<file path="src/rtl/dot_matrix_pkg.sv">
`default_nettype none
// ============================================================================
// Module  : dot_matrix_pkg
// Purpose : Shared definitions for the dot-matrix scanner: display mode
//           encoding, swap-control state encoding and the row-select helper.
// Ports   : none (package)
// Revision: 1.0  initial release
// ============================================================================
package dot_matrix_pkg;

    // Display mode encoding. Code 3 is reserved and behaves like blank.
    localparam logic [1:0] MODE_NORMAL = 2'd0;
    localparam logic [1:0] MODE_TEST   = 2'd1;
    localparam logic [1:0] MODE_BLANK  = 2'd2;

    // Front/back swap request tracking.
    typedef enum logic [0:0] {
        SWAP_IDLE    = 1'b0,
        SWAP_PENDING = 1'b1
    } swap_state_t;

    // Level of row-select line 'pos' when row 'idx' is being scanned.
    // 'enable' low leaves every row inactive (blank display).
    function automatic logic row_level(
        input int unsigned pos,
        input int unsigned idx,
        input logic        enable,
        input logic        active_low
    );
        logic selected;
        selected = enable && (pos == idx);
        return active_low ^ selected;
    endfunction

endpackage
`default_nettype wire

</file>
<file path="src/rtl/dot_matrix_scan_if.sv">
`default_nettype none
// ============================================================================
// Module  : dot_matrix_scan_if
// Purpose : Producer-side bus of the scanner: row write port plus the
//           frame-synchronous swap handshake.
// Signals : wr_en/wr_row/wr_red/wr_grn - write one row of the back buffer
//           swap_req                    - request a front/back exchange
//           swap_ack                    - pulse when the exchange happens
//           swap_pending                - request accepted, not yet done
// Modports: master (producer), slave (scanner)
// Revision: 1.0  initial release
// ============================================================================
interface dot_matrix_scan_if #(
    parameter int ROWS = 8,
    parameter int COLS = 8
);
    localparam int RW = $clog2(ROWS);

    logic            wr_en;
    logic [RW-1:0]   wr_row;
    logic [COLS-1:0] wr_red;
    logic [COLS-1:0] wr_grn;
    logic            swap_req;
    logic            swap_ack;
    logic            swap_pending;

    modport master (
        output wr_en, wr_row, wr_red, wr_grn, swap_req,
        input  swap_ack, swap_pending
    );

    modport slave (
        input  wr_en, wr_row, wr_red, wr_grn, swap_req,
        output swap_ack, swap_pending
    );

endinterface
`default_nettype wire

</file>
<file path="src/rtl/dms_frame_store.sv">
`default_nettype none
// ============================================================================
// Module  : dms_frame_store
// Purpose : Double-buffered frame store. Two banks of ROWS entries, each
//           entry {red[COLS-1:0], grn[COLS-1:0]}. Writes always go to the
//           bank not selected as front; reads return the front bank row.
// Ports   : clk_1kHz, rst_n           - clock, async active-low reset
//           wr_en/wr_row/wr_red/wr_grn - back-buffer row write
//           front_sel                 - bank currently displayed
//           rd_row                    - row to read from the front bank
//           rd_red/rd_grn             - combinational front-row data
// Revision: 1.0  initial release
// ============================================================================
module dms_frame_store #(
    parameter int ROWS = 8,
    parameter int COLS = 8
) (
    input  wire logic                     clk_1kHz,
    input  wire logic                     rst_n,
    input  wire logic                     wr_en,
    input  wire logic [$clog2(ROWS)-1:0]  wr_row,
    input  wire logic [COLS-1:0]          wr_red,
    input  wire logic [COLS-1:0]          wr_grn,
    input  wire logic                     front_sel,
    input  wire logic [$clog2(ROWS)-1:0]  rd_row,
    output logic      [COLS-1:0]          rd_red,
    output logic      [COLS-1:0]          rd_grn
);
    localparam int            RW     = $clog2(ROWS);
    localparam logic [RW:0]   c_rows = (RW+1)'(ROWS);

    // Out-of-range row indices (possible when ROWS is not a power of two)
    // are dropped instead of aliasing onto a real row.
    logic w_wr_valid;
    assign w_wr_valid = ({1'b0, wr_row} < c_rows);

    logic [2*COLS-1:0] w_rd_bank0;
    logic [2*COLS-1:0] w_rd_bank1;

    for (genvar b = 0; b < 2; b++) begin : g_bank
        localparam logic c_bank_id = (b == 1);

        logic [2*COLS-1:0] r_data [ROWS];
        logic              w_we;

        assign w_we = wr_en && w_wr_valid && (front_sel != c_bank_id);

        always_ff @(posedge clk_1kHz or negedge rst_n) begin
            if (!rst_n) begin
                for (int r = 0; r < ROWS; r++) begin
                    r_data[r] <= '0;
                end
            end else if (w_we) begin
                r_data[wr_row] <= {wr_red, wr_grn};
            end
        end
    end

    assign w_rd_bank0 = g_bank[0].r_data[rd_row];
    assign w_rd_bank1 = g_bank[1].r_data[rd_row];

    always_comb begin
        rd_red = front_sel ? w_rd_bank1[2*COLS-1:COLS] : w_rd_bank0[2*COLS-1:COLS];
        rd_grn = front_sel ? w_rd_bank1[COLS-1:0]      : w_rd_bank0[COLS-1:0];
    end

endmodule
`default_nettype wire

</file>
<file path="src/rtl/dot_matrix_scan.sv">
`default_nettype none
// ============================================================================
// Module  : dot_matrix_scan
// Purpose : ROWS x COLS red/green dot-matrix scanner with a double-buffered
//           frame store, frame-synchronous buffer swap, per-row PWM
//           brightness and test/blank modes.
// Ports   : clk_1kHz     - scan clock (rising edge)
//           rst_n        - asynchronous active-low reset
//           bus          - write port + swap handshake (slave modport)
//           mode         - 0 normal, 1 test, 2/3 blank
//           bright       - columns lit for bright+1 clocks of each row slot
//           row          - row select, one row active at a time
//           col_r/col_g  - red/green column drive
//           frame_start  - pulse with the first output clock of row 0
// Revision: 1.0  initial release
// ============================================================================
module dot_matrix_scan
    import dot_matrix_pkg::*;
#(
    parameter int ROWS           = 8,   // >= 2, <= 2**31
    parameter int COLS           = 8,
    parameter int DIM_BITS       = 2,
    parameter int ROW_ACTIVE_LOW = 1
) (
    input  wire logic                clk_1kHz,
    input  wire logic                rst_n,
    dot_matrix_scan_if.slave         bus,
    input  wire logic [1:0]          mode,
    input  wire logic [DIM_BITS-1:0] bright,
    output logic      [ROWS-1:0]     row,
    output logic      [COLS-1:0]     col_r,
    output logic      [COLS-1:0]     col_g,
    output logic                     frame_start
);
    localparam int                  RW           = $clog2(ROWS);
    localparam logic [DIM_BITS-1:0] c_sub_max    = '1;
    localparam logic [RW-1:0]       c_row_last   = RW'(ROWS - 1);
    localparam logic                c_active_low = (ROW_ACTIVE_LOW != 0);
    localparam logic [ROWS-1:0]     c_row_idle   = {ROWS{c_active_low}};

    // ------------------------------------------------------------------
    // Scan counters
    // ------------------------------------------------------------------
    logic [DIM_BITS-1:0] r_sub;
    logic [RW-1:0]       r_row_idx;
    logic                w_sub_wrap;
    logic                w_boundary;

    assign w_sub_wrap = (r_sub == c_sub_max);
    // The clock on which row_idx wraps back to 0 is the frame boundary.
    assign w_boundary = w_sub_wrap && (r_row_idx == c_row_last);

    always_ff @(posedge clk_1kHz or negedge rst_n) begin
        if (!rst_n) begin
            r_sub     <= '0;
            r_row_idx <= '0;
        end else begin
            r_sub <= r_sub + 1'b1;
            if (w_sub_wrap) begin
                r_row_idx <= (r_row_idx == c_row_last) ? '0 : r_row_idx + 1'b1;
            end
        end
    end

    // ------------------------------------------------------------------
    // Swap control
    // ------------------------------------------------------------------
    swap_state_t r_swap_state;
    swap_state_t w_swap_next;
    logic        w_do_swap;
    logic        r_front;
    logic        r_swap_ack;

    always_ff @(posedge clk_1kHz or negedge rst_n) begin
        if (!rst_n) begin
            r_swap_state <= SWAP_IDLE;
        end else begin
            r_swap_state <= w_swap_next;
        end
    end

    // A request arriving on a boundary clock with nothing pending only
    // arms the swap; it executes at the following boundary. Requests seen
    // while already pending merge into the outstanding one.
    always_comb begin
        w_swap_next = r_swap_state;
        w_do_swap   = 1'b0;
        case (r_swap_state)
            SWAP_IDLE: begin
                if (bus.swap_req) begin
                    w_swap_next = SWAP_PENDING;
                end
            end
            SWAP_PENDING: begin
                if (w_boundary) begin
                    w_do_swap   = 1'b1;
                    w_swap_next = SWAP_IDLE;
                end
            end
            default: begin
                w_swap_next = SWAP_IDLE;
            end
        endcase
    end

    always_ff @(posedge clk_1kHz or negedge rst_n) begin
        if (!rst_n) begin
            r_front    <= 1'b0;
            r_swap_ack <= 1'b0;
        end else begin
            r_swap_ack <= w_do_swap;
            if (w_do_swap) begin
                r_front <= ~r_front;
            end
        end
    end

    assign bus.swap_ack     = r_swap_ack;
    assign bus.swap_pending = (r_swap_state == SWAP_PENDING);

    // ------------------------------------------------------------------
    // Frame store. The write bank is chosen from the pre-swap front
    // select, so a write on the swap clock lands in the new front.
    // ------------------------------------------------------------------
    logic [COLS-1:0] w_front_red;
    logic [COLS-1:0] w_front_grn;

    dms_frame_store #(
        .ROWS (ROWS),
        .COLS (COLS)
    ) u_store (
        .clk_1kHz  (clk_1kHz),
        .rst_n     (rst_n),
        .wr_en     (bus.wr_en),
        .wr_row    (bus.wr_row),
        .wr_red    (bus.wr_red),
        .wr_grn    (bus.wr_grn),
        .front_sel (r_front),
        .rd_row    (r_row_idx),
        .rd_red    (w_front_red),
        .rd_grn    (w_front_grn)
    );

    // ------------------------------------------------------------------
    // Output generation (registered, one clock behind the counters)
    // ------------------------------------------------------------------
    logic            w_lit;
    logic            w_row_on;
    logic [ROWS-1:0] w_row_next;
    logic [COLS-1:0] w_col_r_next;
    logic [COLS-1:0] w_col_g_next;

    // PWM gate: the row stays selected for the whole slot, only the
    // columns are switched off after bright+1 clocks.
    assign w_lit    = (r_sub <= bright);
    assign w_row_on = (mode == MODE_NORMAL) || (mode == MODE_TEST);

    for (genvar g = 0; g < ROWS; g++) begin : g_row_sel
        assign w_row_next[g] = row_level(g, 32'(r_row_idx), w_row_on, c_active_low);
    end

    always_comb begin
        w_col_r_next = '0;
        w_col_g_next = '0;
        case (mode)
            MODE_NORMAL: begin
                w_col_r_next = w_front_red & {COLS{w_lit}};
                w_col_g_next = w_front_grn & {COLS{w_lit}};
            end
            MODE_TEST: begin
                w_col_r_next = {COLS{w_lit}};
                w_col_g_next = {COLS{w_lit}};
            end
            default: begin
                w_col_r_next = '0;
                w_col_g_next = '0;
            end
        endcase
    end

    always_ff @(posedge clk_1kHz or negedge rst_n) begin
        if (!rst_n) begin
            row         <= c_row_idle;
            col_r       <= '0;
            col_g       <= '0;
            frame_start <= 1'b0;
        end else begin
            row         <= w_row_next;
            col_r       <= w_col_r_next;
            col_g       <= w_col_g_next;
            frame_start <= (r_row_idx == '0) && (r_sub == '0);
        end
    end

endmodule
`default_nettype wire

</file>
<file path="src/flat_wrapper.sv">
// flat-port wrapper written by rule: the top's interface ports become plain ports
module dot_matrix_scan_flat import dot_matrix_pkg::*;
#(
    parameter int ROWS           = 8,                    
    parameter int COLS           = 8,
    parameter int DIM_BITS       = 2,
    parameter int ROW_ACTIVE_LOW = 1
)
  (clk_1kHz, rst_n, mode, bright, row, col_r, col_g, frame_start, bus_wr_en, bus_wr_row, bus_wr_red, bus_wr_grn, bus_swap_req, bus_swap_ack, bus_swap_pending);
  dot_matrix_scan_if #(.ROWS(ROWS), .COLS(COLS)) bus_i ();
  input  wire logic clk_1kHz;
  input  wire logic rst_n;
  input  wire logic [1:0] mode;
  input  wire logic [DIM_BITS-1:0] bright;
  output logic      [ROWS-1:0] row;
  output logic      [COLS-1:0] col_r;
  output logic      [COLS-1:0] col_g;
  output logic frame_start;
  input wire logic [$bits(bus_i.wr_en)-1:0] bus_wr_en;
  input wire logic [$bits(bus_i.wr_row)-1:0] bus_wr_row;
  input wire logic [$bits(bus_i.wr_red)-1:0] bus_wr_red;
  input wire logic [$bits(bus_i.wr_grn)-1:0] bus_wr_grn;
  input wire logic [$bits(bus_i.swap_req)-1:0] bus_swap_req;
  output wire logic [$bits(bus_i.swap_ack)-1:0] bus_swap_ack;
  output wire logic [$bits(bus_i.swap_pending)-1:0] bus_swap_pending;
  assign bus_i.wr_en = bus_wr_en;
  assign bus_i.wr_row = bus_wr_row;
  assign bus_i.wr_red = bus_wr_red;
  assign bus_i.wr_grn = bus_wr_grn;
  assign bus_i.swap_req = bus_swap_req;
  assign bus_swap_ack = bus_i.swap_ack;
  assign bus_swap_pending = bus_i.swap_pending;
  dot_matrix_scan #(.ROWS(ROWS), .COLS(COLS), .DIM_BITS(DIM_BITS), .ROW_ACTIVE_LOW(ROW_ACTIVE_LOW)) u_core (.clk_1kHz(clk_1kHz), .rst_n(rst_n), .bus(bus_i), .mode(mode), .bright(bright), .row(row), .col_r(col_r), .col_g(col_g), .frame_start(frame_start));
endmodule
</file>
<file path="config.mk">
export PLATFORM = ihp-sg13g2
export DESIGN_NAME = dot_matrix_scan_flat
export DESIGN_NICKNAME = d
export VERILOG_FILES = /design/src/rtl/dot_matrix_pkg.sv /design/src/rtl/dot_matrix_scan_if.sv /design/src/rtl/dms_frame_store.sv /design/src/rtl/dot_matrix_scan.sv /design/src/flat_wrapper.sv
export SDC_FILE = /design/constraint.sdc
export NUM_CORES = 1
export LEC_CHECK = 0
export BUFFER_PORTS_ARGS = -buffer_cell sg13g2_buf_2
export CELL_PAD_IN_SITES_DETAIL_PLACEMENT = 0
export CELL_PAD_IN_SITES_GLOBAL_PLACEMENT = 2
export CORE_MARGIN = 30
export CORE_UTILIZATION = 43
export DETAILED_ROUTE_END_ITERATION = 10
export GPL_TIMING_DRIVEN = 0
export HOLD_SLACK_MARGIN = 0.12
export PLACE_DENSITY = 0.88
export SYNTH_ARGS = -nofsm -noshare
export SYNTH_HDL_FRONTEND = slang
export SYNTH_SLANG_ARGS = --single-unit
</file>
<file path="constraint.sdc">
create_clock -name clk_1kHz -period 1.1 [get_ports clk_1kHz]
set_clock_uncertainty 0.1 [all_clocks]
set_input_delay 0.11 -clock clk_1kHz [delete_from_list [all_inputs] [get_ports clk_1kHz]]
set_output_delay 0.11 -clock clk_1kHz [all_outputs]
set_load 0.05 [all_outputs]
</file>
<file path="ihp-sg13g2_excerpts/config.mk">
# Some lines of ihp-sg13g2/config.mk
# The design's config.mk overrides what is set with ?=.
export DONT_USE_CELLS += \
sg13g2_lgcp_1 \
sg13g2_sighold \
sg13g2_slgcp_1 \
sg13g2_dfrbp_2
export IO_PLACER_V ?= Metal2
export IO_PLACER_H ?= Metal3
export MIN_ROUTING_LAYER    ?= Metal2
export MAX_ROUTING_LAYER    ?= Metal5
</file>
<file path="ihp-sg13g2_excerpts/tech.lef">
# Some lines of ihp-sg13g2/lef/sg13g2_tech.lef
LAYER Metal2
  TYPE ROUTING ;
  DIRECTION VERTICAL ;
  PITCH 0.48 ;
  WIDTH 0.20 ;
END Metal2
LAYER Metal3
  TYPE ROUTING ;
  DIRECTION HORIZONTAL ;
  PITCH 0.42 ;
  WIDTH 0.20 ;
END Metal3
LAYER Metal4
  TYPE ROUTING ;
  DIRECTION VERTICAL ;
  PITCH 0.48 ;
  WIDTH 0.20 ;
END Metal4
LAYER Metal5
  TYPE ROUTING ;
  DIRECTION HORIZONTAL ;
  PITCH 0.42 ;
  WIDTH 0.20 ;
END Metal5
# Some lines of ihp-sg13g2/lef/sg13g2_stdcell.lef
SITE CoreSite
  CLASS CORE ;
  SIZE 0.48 BY 3.78 ;
END CoreSite
</file>
<file path="ihp-sg13g2_excerpts/setRC.tcl">
# Some lines of ihp-sg13g2/setRC.tcl
# kohm/um and pF/um, for estimates until the routed wires are extracted.
set_layer_rc -layer Metal2 -resistance 2.53519E-03 -capacitance 1.69121E-04
set_layer_rc -layer Metal3 -resistance 1.54329E-03 -capacitance 1.82832E-04
set_layer_rc -layer Metal4 -resistance 6.31424E-04 -capacitance 1.66454E-04
set_layer_rc -layer Metal5 -resistance 6.84051E-04 -capacitance 8.57431E-05
set_wire_rc -signal -resistance 2.07259E-03 -capacitance 1.73072E-04
set_wire_rc -clock -resistance 2.48603E-03 -capacitance 1.44812E-04
</file>
<file path="ihp-sg13g2_excerpts/cells.lib">
/* Parts of the Liberty data used for synthesis and timing (excerpt, values as in the source).
   Cells: for some kinds of gate, the type with the most total area after synthesis of the first
   run. Some cells of the worst setup path after synthesis of the first run are included. Delay
   tables are given for some arcs of that path, cut to the rows and columns near its slews and
   loads. Where several tables fit an arc's edges, the slowest sets its delay; tables that set no
   delay on this path are left out. Everything else is left out. */
/* ihp-sg13g2/lib/sg13g2_stdcell_typ_1p20V_25C.lib */
library (sg13g2_stdcell_typ_1p20V_25C) {
  delay_model : table_lookup;
  capacitive_load_unit (1,pf);
  leakage_power_unit : "1pW";
  time_unit : "1ns";
  voltage_unit : "1V";
  nom_temperature : 25;
  nom_voltage : 1.2;
  operating_conditions (sg13g2_stdcell_typ_1p20V_25C) {
    process : 1;
    temperature : 25;
    voltage : 1.2;
  }
  lu_table_template (TIMING_DELAY_7x7ds1) {
    variable_1 : input_net_transition;
    variable_2 : total_output_net_capacitance;
  }
  cell (sg13g2_buf_8) {
    area : 23.5872;
    cell_leakage_power : 692.69;
    pin (X) {
      direction : "output";
      function : "A";
      timing () {
        related_pin : "A";
        timing_sense : positive_unate;
        timing_type : combinational;
        cell_rise (TIMING_DELAY_7x7ds1) {
          index_1 ("0.0186, 0.0966, 0.174, 0.3294");
          index_2 ("0.001, 0.1872, 0.312");
          values ( \
            "0.0558704, 0.128711, 0.172578", \
            "0.0936785, 0.167695, 0.211413", \
            "0.118276, 0.194256, 0.23788", \
            "0.153844, 0.234287, 0.277558" \
          );
        }
      }
    }
    pin (A) {
      direction : "input";
      capacitance : 0.00856578;
    }
  }
  cell (sg13g2_dfrbpq_1) {
    area : 48.9888;
    cell_leakage_power : 510.516;
    pin (Q) {
      direction : "output";
      function : "IQ";
      timing () {
        related_pin : "CLK";
        timing_sense : non_unate;
        timing_type : rising_edge;
        cell_rise (TIMING_DELAY_7x7ds1) {
          index_1 ("0.0186, 0.0966, 0.174");
          index_2 ("0.001, 0.0234, 0.039");
          values ( \
            "0.156312, 0.221556, 0.264872", \
            "0.193883, 0.259702, 0.303134", \
            "0.219552, 0.28525, 0.328671" \
          );
        }
      }
    }
    pin (CLK) {
      direction : "input";
      capacitance : 0.00276968;
    }
    pin (D) {
      direction : "input";
      capacitance : 0.00141962;
    }
    pin (RESET_B) {
      direction : "input";
      capacitance : 0.00508666;
    }
    ff (IQ,IQN) {
      clear : "RESET_B'";
      clocked_on : "CLK";
      next_state : "D";
    }
  }
  cell (sg13g2_mux2_1) {
    area : 18.144;
    cell_leakage_power : 246.339;
    pin (X) {
      direction : "output";
      function : "(!S*A0)+(S*A1)";
      timing () {
        related_pin : "S";
        timing_sense : negative_unate;
        timing_type : combinational;
        when : "(A0 * !A1)";
        cell_fall (TIMING_DELAY_7x7ds1) {
          index_1 ("0.0186, 0.0966");
          index_2 ("0.001, 0.0234");
          values ( \
            "0.138607, 0.204684", \
            "0.171992, 0.237997" \
          );
        }
      }
    }
    pin (A0) {
      direction : "input";
      capacitance : 0.00278055;
    }
    pin (A1) {
      direction : "input";
      capacitance : 0.00288461;
    }
    pin (S) {
      direction : "input";
      capacitance : 0.00505031;
    }
  }
  cell (sg13g2_nand3b_1) {
    area : 12.7008;
    pin (Y) {
      direction : "output";
      function : "!(!A_N*B*C)";
      timing () {
        related_pin : "C";
        timing_sense : negative_unate;
        timing_type : combinational;
        cell_fall (TIMING_DELAY_7x7ds1) {
          index_1 ("0.0186, 0.0966");
          index_2 ("0.001, 0.0234");
          values ( \
            "0.0602347, 0.196311", \
            "0.0852217, 0.226951" \
          );
        }
      }
    }
    pin (A_N) {
      direction : "input";
      capacitance : 0.00222256;
    }
    pin (B) {
      direction : "input";
      capacitance : 0.00297309;
    }
    pin (C) {
      direction : "input";
      capacitance : 0.00298984;
    }
  }
  cell (sg13g2_nor2_1) {
    area : 7.2576;
    pin (Y) {
      direction : "output";
      function : "!(A+B)";
      timing () {
        related_pin : "A";
        timing_sense : negative_unate;
        timing_type : combinational;
        cell_rise (TIMING_DELAY_7x7ds1) {
          index_1 ("0.0966, 0.174, 0.3294");
          index_2 ("0.001, 0.0234");
          values ( \
            "0.0656106, 0.20404", \
            "0.078468, 0.231196", \
            "0.0942048, 0.278964" \
          );
        }
      }
    }
    pin (A) {
      direction : "input";
      capacitance : 0.00304068;
    }
    pin (B) {
      direction : "input";
      capacitance : 0.00291906;
    }
  }
}
</file>
# == Yosys cells after proc, flatten, opt, wreduce, memory -nomap -nowiden ==
# Cells that the tools add are included.
# totals
reg_bits,289
elab_cells,92
# op_classes
addsub,2
n_lt_le_gt_ge,4
n_eq_ne,10
n_mux,20
n_bitwise,14
n_reduce_logical,17
# op_table
op,count
$bwmux W128,2
$bmux W16 S3,2
$mux W16,5
$demux W16 S3,1
$pmux W8 S2,2
$and A8 B8 Y8,2
$mux W8,2
$logic_and A1 B1 Y1,13
$eq A3 B3 Y1 const A,4
$not A1 Y1,10
$ge A4 B4 Y1 const B,2
$not A3 Y4,2
$eq A2 B3 Y1 const A,2
$logic_not A2 Y1,2
$lt A4 B1 Y1 const B,1
$mux W1,4
$add A3 B1 Y3 const B,1
$eq A1 B3 Y1 const A,1
$eq A3 B3 Y1 const B,1
$logic_not A3 Y1,1
$mux W3,1
$add A2 B1 Y2 const B,1
$eq A2 B1 Y1 const B,1
$eq A2 B2 Y1 const B,1
3 further kinds,3

# == Logic depth before layout (Yosys ltp) ==
# Gate-level depths: netlist of the first run.
# logic_depth
ltp_word,7
mapped_depth,7

# == By module ==
# Synthesis of the first run repeated with hierarchy kept, for this count alone.
# unflattened
hier_cells,889
hier_area_um2,24469.0
# by_module_without_submodules
module,instances,cells_each,area_per_inst_um2,seq_area_each_um2
dms_frame_store,1,777,22126.6,12541.1
dot_matrix_scan,1,112,2342.4,1616.6

# == Worst setup path before layout of the first run ==
# Ideal clock, no wire load.
# synth_timing
kind,register -> register
start,reg u_core.r_front
end,reg u_core.u_store.g_bank[0].r_data[21] in the netlist's numbering
setup_ns,0.122
t_arrival_ns,0.876
slack_ns,0.002
stages_incl_launch_ff,7
path_buffers,3
synth_period_minus_slack_ns,1.098
cell_sequence,dfrbpq_1 buf_8 nand3b_1 nor2_1 buf_8 buf_8 mux2_1
# synth_between
elab_chain_cells,1
# synth_rtl
item,line,text
start: declaration,dot_matrix_scan.sv:71,logic r_front;
start signal: assignment,dot_matrix_scan.sv:113,r_front <= ~r_front;
$logic_and A1 B1 Y1,dms_frame_store.sv:46,assign w_we = wr_en && w_wr_valid && (front_sel != c_bank_id);
end signal: indexed assignment,dms_frame_store.sv:54,"r_data[wr_row] <= {wr_red, wr_grn};"
end: declaration,dms_frame_store.sv:43,logic [2*COLS-1:0] r_data [ROWS];
# No other way between the ends.
# A chain may end at the register's enable or synchronous reset.

# == Worst setup path in the final report of the first run ==
# layout_timing
start,reg u_core.r_row_idx[1]
end,reg u_core.col_g[0]
# layout_between
elab_chain_cells,7
# layout_rtl
item,line,text
start: declaration,dot_matrix_scan.sv:45,logic [RW-1:0] r_row_idx;
start signal: assignment,dot_matrix_scan.sv:60,r_row_idx <= (r_row_idx == c_row_last) ? '0 : r_row_idx + 1'b1;
$not A3 Y4 (implied by the code) *,"dms_frame_store.sv:59, dms_frame_store.sv:60",
"$bmux W16 S3, on equally long branches","dms_frame_store.sv:59, dms_frame_store.sv:60",
"$mux W16, on equally long branches (2 in a row)","dms_frame_store.sv:59, dms_frame_store.sv:60",
$mux W8 *,dms_frame_store.sv:64,rd_grn = front_sel ? w_rd_bank1[COLS-1:0] : w_rd_bank0[COLS-1:0];
$and A8 B8 Y8 *,dot_matrix_scan.sv:168,w_col_g_next = w_front_grn & {COLS{w_lit}};
$pmux W8 S2 *,dot_matrix_scan.sv:165,case (mode)
net u_core.w_col_g_next[0],dot_matrix_scan.sv:151,logic [COLS-1:0] w_col_g_next;
end signal: assignment,dot_matrix_scan.sv:190,col_g <= w_col_g_next;
end: declaration,dot_matrix_scan.sv:32,"output logic [COLS-1:0] col_g,"
# Mark *: on every way through the listed nets, which the timed path passes. The rest lies on a longest branch. The select of a mux whose other input is x is not followed.

# == Use of the excerpt's cells after synthesis of the first run ==
# synth_cell_usage
lib_cell,count,total_area_um2
dfrbpq_1,289,14157.8
mux2_1,255,4626.7
buf_8,33,778.4
nor2_1,19,137.9
nand3b_1,1,12.7
types not in the excerpt (27),295,4591.9
total,892,24305.4

# == Cell delays on the worst setup path before layout of the first run ==
# Ideal clock, no wire load.
# synth_launch
kind,register -> register
launch_clock_arrival_ns,0.0000
# synth_arcs
lib_cell,pins,edges,input_transition_ns,fanout,load_cap_pF,arc_delay_ns,t_out_ns
dfrbpq_1,CLK to Q,rise to rise,0.0000,2,0.0117,0.1785,0.1785
buf_8,A to X,rise to rise,0.0582,10,0.0293,0.0863,0.2647
nand3b_1,C to Y,rise to fall,0.0298,4,0.0142,0.1442,0.4090
nor2_1,A to Y,fall to rise,0.1416,1,0.0087,0.1236,0.5326
buf_8,A to X,rise to rise,0.1008,7,0.0393,0.1102,0.6428
buf_8,A to X,rise to rise,0.0363,10,0.0510,0.0841,0.7269
mux2_1,S to X,rise to fall,0.0392,1,0.0014,0.1487,0.8756
# synth_path_end
t_arrival_ns,0.8756
required_ns,0.8777
slack_ns,0.0022

==> metrics.md, run 1 <==
| Metric | Value |
|---|---|
| Status | `finished with violations` |
| Violated checks | `setup timing` |
| Final ANT Viol Nets | `0` |
| Die Y-Extent | `298 um` |
| WL/cell | `47.5 um` |
| Syn_area_per_cell | `27.2 um2` |
| Final worst slack | `-0.220 ns` |
| Largest area contributor in the netlist | `dfrbpq_1` |
| Commonest cells post-synth | `dfrbpq_1 (289), mux2_1 (255), mux4_1 (54), buf_1 (36), buf_8 (33)` |
| Number of H-tree levels | `3` |
| Post-synthesis net count | `919` |
| Ant diodes | `0` |
| Clock Tree Buf Depth | `3` |
| Synthesis-to-layout area growth | `33.1%` |
| Fin util | `58.2%` |
| Ys flop type | `dfrbpq_1` |
| GRT Util Overall | `8.13%` |
| Period utilisation layout | `120%` |
| Share of cells above drive strength 1 | `27.5%` |
| Global-route congestion overflow total | `0` |
| Max-fanout violation count | `0` |
| F_max | `758 MHz` |
| Root Buffer | `buf_8` |
| Final WL | `57700 um` |
| VDD IR max | `20.3 mV` |
| Setup CP Type | `reg -> reg` |
| Setup crit start kind | `register` |
| Min Tclk post-route | `1.32 ns` |
| Synthesized flop and latch total | `289` |
| First-pass GRT wire length | `79000 um` |
| Leak | `1850 nW` |
| Crit. End Element | `register` |
| FF-to-FF path depth | `8` |
| Vias in the first global route | `8930` |
| Post-synth top area share | `58.2%` |
| Die W | `298 um` |
| Routed length on Metal3 | `25600 um` |
| Worst reg2reg setup slack | `-0.22 ns` |
| Worst Max-Slew Pin Slew | `0.389 ns` |
| Vias | `8709` |
| CP Data Arrival Time | `1.36 ns` |
| DR pass1 iterations | `5` |
| Synth warn | `1` |
| Slew HR | `84.5%` |
| I/O Buffers | `35` |
| Iteration-0 DRC Markers | `487` |
| Count of cell types in the netlist | `32` |
| Num CTS Buffers | `46` |
| Initial antenna violation count | `0` |
| Post-synthesis cell count | `892` |
| PD cells | `892 nW/um2` |
| Clock sink count | `289` |
| Post-place setup slack | `-1.21 ns` |
| Later-pin clock latency in the skew report | `0.31 ns` |
| TritonCTS clock tree | `built` |
| Crit path to | `u_core.col_g[0]` |
| Die area | `88700 um2` |
| R2R Path End | `u_core.col_g[0]` |
| Metal4 wire len | `2010 um` |
| Final Hold Vio Count | `0` |
| Final Setup Violations | `275` |
| RSZ-0062 raised after global routing | `yes` |
| Hold WS | `0.179 ns` |
| Final Slew Violations | `0` |
| Worst min path class | `in -> reg` |
| Initial Util | `43.7%` |
| Worst Setup SP | `u_core.r_row_idx[1]` |
| Dominant cells by area after synthesis | `dfrbpq_1 (58%), mux2_1 (19%), mux4_1 (8.5%), buf_8 (3.2%), mux2_2 (1.3%)` |
| Largest net degree at the start of global routing | `9` |
| Max-cap violations | `0` |
| DRC viols | `0` |
| Core footprint | `55600 um2` |
| Tapcell count | `0` |
| R2R Path Start | `u_core.r_row_idx[1]` |
| Wl on Metal2 | `30000 um` |
| Worst Path Max Fanout | `8` |
| CP required | `1.14 ns` |
| Count leader, synth | `dfrbpq_1` |
| Final Wtd Congestion | `0.495` |
| Routed vias/inst | `7.17` |
| Num ports | `54` |
| # rows | `62` |
| Clock transition at path regs | `0.03 ns` |
| Post-DP HPWL | `38400 um` |
| Synthesized area | `24300 um2` |
| Power, Total | `28.9 mW` |
| Sequential cell area fraction in the yosys report | `58.2%` |
| NumNets Final | `1238` |
## cell usage in the layout, fill, tap and decap left out, types with 6 or more instances in the layout
cell type and count:
mux2_2 16, buf_2 54, a21oi_1 12, mux4_1 54, buf_16 120, nor3_2 8, a21oi_2 15, nor4_2 10
mux2_1 255, nor2b_1 13, a221oi_1 6, buf_4 12, buf_1 138, nor2_2 15, inv_1 13, o21ai_1 7
a22oi_1 8, nand2b_1 23, nand2_1 12, buf_8 73, dfrbpq_1 287, and3_1 8, dlygate4sd3_1 22
## per-stage QoR
step / area, um2 / std cells / setup TNS [ns]
final: 32400 / 1214 / -30.27
after global routing: 32400 / 1214 / -41.48
after CTS: 30400 / 1153 / -33.79
after detailed placement: 25400 / 1032 / -171.13
after global placement: 24600 / 927 / -824.69
after floorplan: 24300 / 892 / 0
## layer usage
metal | part of all wire (%) | track usage, %
Metal3 | 44 | 13.4
Metal4 | 3.5 | 0.478
Metal2 | 52 | 19.3
Metal5 | 0.068 | 0
## critical path, stage by stage, from the launching register on
cell	delay, ns
dfrbpq_1	0.19
buf_8	0.11
buf_1	0.10
buf_8	0.09
buf_8	0.11
mux4_1	0.10
nor2b_1	0.12
a21oi_2	0.04
a221oi_1	0.19
## how the worst min path moves through the flow
stage                   from                                   end  slack, ns  depth (start not counted)
2_1_floorplan        mode[1]                         u_core.row[2]       0.07                          1
3_3_place_gp         mode[1]                         u_core.row[4]       0.18                          2
3_5_place_dp         mode[1]                         u_core.row[2]       0.19                          2
4_1_cts        bus_wr_row[1]  u_core.u_store.g_bank[1].r_data[114]       0.09                          4
5_1_grt              mode[0]                       u_core.col_r[2]       0.16                          4
6_report             mode[0]                       u_core.col_r[2]       0.18                          4
## final cells by class
type	count	area (um2)
inverter	13	72.6
clock inverter	1	5.44
clock buffer	50	2070
sequential	289	14200
buffer	97	2210
multi-input combinational	492	8930
fill	2469	23200
timing repair buffer	272	4900
## cell families after synthesis
group | synth area share, %
simple gates | 4.31
mux | 28.8
xor+xnor | 0.299
buf+inv | 6.29
flops | 58.2
compound gates | 2.04
## power by group
part | internal (mW) | switching [mW] | total (mW)
combinational | 1.64 | 0.933 | 2.57
sequential | 16.5 | 0.642 | 17.1
clock | 6.00 | 3.16 | 9.16
total | 24.1 | 4.74 | 28.9
## sequential cells by signal, summed over array words and instances (netlist names)
register	cells
u_core.row	8
u_core.col_r	8
u_core.bus.swap_ack	1
u_core.u_store.g_bank.r_data	256
u_core.r_sub	2
u_core.r_row_idx	3
u_core.frame_start	1
u_core.col_g	8
u_core.r_front	1
u_core.bus.swap_pending	1
## repair_timing
item	4_1_cts	5_1_grt
setup buffers	50	66
gates resized for setup	233	119
hold buffers	22	0
pin swaps	33	24
hold endpoints to repair	152	0
endpoints found under the setup margin	258	294
Note: power is estimated with default switching activity, not from simulation.
==> run 2, diff against run 1 <==
--- a/config.mk
+++ b/config.mk
@@ -5,15 +5,16 @@
 export SDC_FILE = /design/constraint.sdc
 export NUM_CORES = 1
 export LEC_CHECK = 0
+export ABC_AREA = 1
 export BUFFER_PORTS_ARGS = -buffer_cell sg13g2_buf_2
 export CELL_PAD_IN_SITES_DETAIL_PLACEMENT = 0
 export CELL_PAD_IN_SITES_GLOBAL_PLACEMENT = 2
 export CORE_MARGIN = 30
-export CORE_UTILIZATION = 43
+export CORE_UTILIZATION = 37
 export DETAILED_ROUTE_END_ITERATION = 10
 export GPL_TIMING_DRIVEN = 0
 export HOLD_SLACK_MARGIN = 0.12
-export PLACE_DENSITY = 0.88
+export PLACE_DENSITY = 0.86
 export SYNTH_ARGS = -nofsm -noshare
 export SYNTH_HDL_FRONTEND = slang
 export SYNTH_SLANG_ARGS = --single-unit
==> metrics.md, run 2 <==
| Metric | Value |
|---|---|
| Status | `finished with violations` |
| Violated checks | `setup timing` |
| Final Hold Vio Count | `0` |
| Max-cap violations | `0` |
| Final Setup Violations | `296` |
| Synth warn | `1` |
| Leak | `2240 nW` |
| Most flops, register | `u_core.u_store.g_bank.r_data` |
| CP required | `1.18 ns` |
| F_max | `653 MHz` |
| Final Wtd Congestion | `0.506` |
| Global-route congestion overflow total | `0` |
| Post-synthesis simple-gate area fraction | `23.5%` |
| DRC viols | `0` |
| Tapcell count | `0` |
| Num CTS Buffers | `46` |
| Ant diodes | `0` |
| CP peak stage delay | `0.22 ns` |
| Initial Util | `37.2%` |
| GRT Util Overall | `10.7%` |
| RSZ-0062 raised after global routing | `yes` |
| Root Buffer | `buf_8` |
| Vias | `13600` |
| Commonest cells post-synth | `nand2_1 (386), dfrbpq_1 (289), o21ai_1 (198), a21oi_1 (124), nor2_1 (104)` |
| Hold Path Stages | `5` |
| NumNets Final | `1983` |
| Final WL | `89600 um` |
| Setup CP Type | `reg -> reg` |
| Synthesized area | `24700 um2` |
| Post-synthesis net count | `1539` |
| Dominant cells by area after synthesis | `dfrbpq_1 (57%), nand2_1 (11%), o21ai_1 (7.3%), a21oi_1 (4.6%), nand3_1 (3.7%)` |
| R2R Path End | `u_core.col_r[3]` |
| PD cells | `786 nW/um2` |
| Core footprint | `66300 um2` |
| CP Data Arrival Time | `1.61 ns` |
| First-pass GRT wire length | `117000 um` |
| Crit. End Element | `register` |
| Post-synthesis cell count | `1512` |
| Iteration-0 DRC Markers | `1347` |
| Final Slew Violations | `0` |
| Hold Path Origin | `bus_wr_row[0]` |
| TritonCTS clock tree | `built` |
| DR pass1 iterations | `5` |
| Metal2 Use GR | `23.6%` |
| Largest family of logic cells by synthesized area | `simple AND/OR/NAND/NOR gates` |
| Later-pin clock latency in the skew report | `0.32 ns` |
| Worst reg2reg setup slack | `-0.43 ns` |
| Initial antenna violation count | `0` |
| Sequential cell area fraction in the yosys report | `57.4%` |
| Post-synth top area share | `57.4%` |
| Compound-Gate Fraction of Synth Area | `12.3%` |
| Period utilisation layout | `139%` |
| Min Tclk post-route | `1.53 ns` |
| Worst min path class | `in -> reg` |
| Vias in the first global route | `13000` |
| Worst Path Max Fanout | `8` |
| Power, Total | `29.2 mW` |
| Clock sink count | `289` |
| Ys flop type | `dfrbpq_1` |
| Syn_area_per_cell | `16.3 um2` |
| Synthesis-to-layout area growth | `50.8%` |
| Clock transition at path regs | `0.03 ns` |
| Metal3 Use GR | `18.4%` |
| I/O Buffers | `52` |
| Share of cells above drive strength 1 | `36.7%` |
| FF-to-FF path depth | `13` |
| Largest net degree at the start of global routing | `9` |
| Busiest grt layer | `Metal2` |
| Worst path cell trace | `buf_16 > buf_16 > inv_8 > nor2_2 > buf_8 > buf_16 > buf_16 > buf_16 > nand2_2 > nand3_1 > nand3_1 > nor2b_2 > nor2_1` |
| Count of cell types in the netlist | `28` |
| Final ANT Viol Nets | `0` |
| Max FFs per register | `256` |
| Hold WS | `0.0480 ns` |
| Commonest non-fill, non-tap cells in the layout | `dfrbpq_1 (286), nand2_1 (243), o21ai_1 (198)` |
| WL/cell | `45.7 um` |
| XOR/XNOR share of the synthesized area | `0.235%` |
| Die area | `101000 um2` |
| Setup crit start kind | `register` |
| Grt Metal4 use | `1.16%` |
| Die Y-Extent | `318 um` |
| Most used cell, CP | `buf_16` |
| Number of H-tree levels | `3` |
| Synthesized flop and latch total | `289` |
| Largest area contributor in the netlist | `dfrbpq_1` |
| Final worst slack | `-0.431 ns` |
| Die W | `318 um` |
| Post-DP HPWL | `61300 um` |
| Mux cell area share after synthesis | `0%` |
| Hold EP | `u_core.u_store.g_bank[0].r_data[112]` |
| Routed vias/inst | `6.94` |
| Slowest CP cell | `nand3_1` |
| Filler cells | `3297` |
| Worst Max-Slew Pin Slew | `0.473 ns` |
| Clock Tree Buf Depth | `3` |
| Max-fanout violation count | `0` |
| Num ports | `54` |
| Slew HR | `81.1%` |
| Count leader, synth | `nand2_1` |
| Critical path buffer and inverter count | `7` |
| # rows | `68` |
| R2R Path Start | `u_core.r_row_idx[0]` |
| Most common cell after layout, fill and taps aside | `dfrbpq_1` |
| CP delay by family, top | `simple AND/OR/NAND/NOR gates` |
| VDD IR max | `13.0 mV` |
| Final setup TNS | `-43.71 ns` |
[run 2: cell types whose count changed after synthesis, moves of 70 or more]
| cell | before | now |
|---|---|---|
| nand2_1 | 14 | 386 |
| a21oi_1 | 27 | 124 |
| mux2_1 | 255 | 0 |
| nand3_1 | 4 | 101 |
| nor2b_1 | 17 | 87 |
| nor2_1 | 19 | 104 |
| o21ai_1 | 7 | 198 |
[run 2: area by class of cell]
class | instances | area [um2] | area share, %
clock buffer | 50 | 2070 | 5.57
buffer | 99 | 2490 | 6.71
sequential | 289 | 14200 | 38.1
multi-input combinational | 1063 | 10100 | 27.0
timing repair buffer | 409 | 8070 | 21.7
inverter | 48 | 323 | 0.869
clock inverter | 1 | 5.44 | 0.0146
[run 2: tightest hold or removal path, stage by stage]
cell and delay, ns:
buf_4 0.09, nor3_2 0.06, nand2_2 0.05, nand2_1 0.05
o21ai_1 0.05
[run 2: how the worst max path moves through the flow]
stage               slack, ns  cells after the start               to                start
floorplan               -0.03                     10  u_core.col_r[6]  u_core.r_row_idx[0]
global placement        -3.02                      1    u_core.row[0]                rst_n
detailed placement      -1.38                     14  u_core.col_g[4]  u_core.r_row_idx[1]
CTS                     -0.44                     13  u_core.col_g[4]  u_core.r_row_idx[1]
global route            -0.49                     14  u_core.col_r[4]  u_core.r_row_idx[1]
finish                  -0.43                     13  u_core.col_r[3]  u_core.r_row_idx[0]
[run 2: what timing repair did]
action,CTS,global route
hold endpoints to repair,126,2
setup endpoints to repair,337,322
pin swaps,48,42
setup buffers,110,72
hold buffers,33,1
resized for setup,524,374
[run 2: cells by family (layout without fill, tap and decap cells)]
family          after synthesis  after routing
buf+inv                     160            607
flops                       289            289
compound gates              331            331
xor+xnor                      4              4
simple gates                728            728
[run 2: per-stage QoR]
| stage | setup slack (ns) | utilization, % | cell area, um2 | cells |
|---|---|---|---|---|
| floorplan | -0.0274 | - | 24700 | 1512 |
| global placement | -3.02 | 37.9 | 25100 | 1564 |
| detailed placement | -1.38 | 39.7 | 26300 | 1721 |
| CTS | -0.438 | 50.8 | 33600 | 1904 |
| global route | -0.494 | 56.1 | 37200 | 1959 |
| finish | -0.431 | 56.1 | 37200 | 1959 |
[run 2: power by group]
group / total, mW / switching [mW] / internal [mW]
registers: 17.0 / 0.701 / 16.3
logic: 2.92 / 1.64 / 1.28
clock network: 9.32 / 3.32 / 6.00
[run 2: metal layers]
layer   vias up  share of wire, %  wire length, um
Metal1     6103                 -                -
Metal2     6550                43            38800
Metal3      901                45            40700
Metal4       37                10             9300
Metal5        -              0.90              806
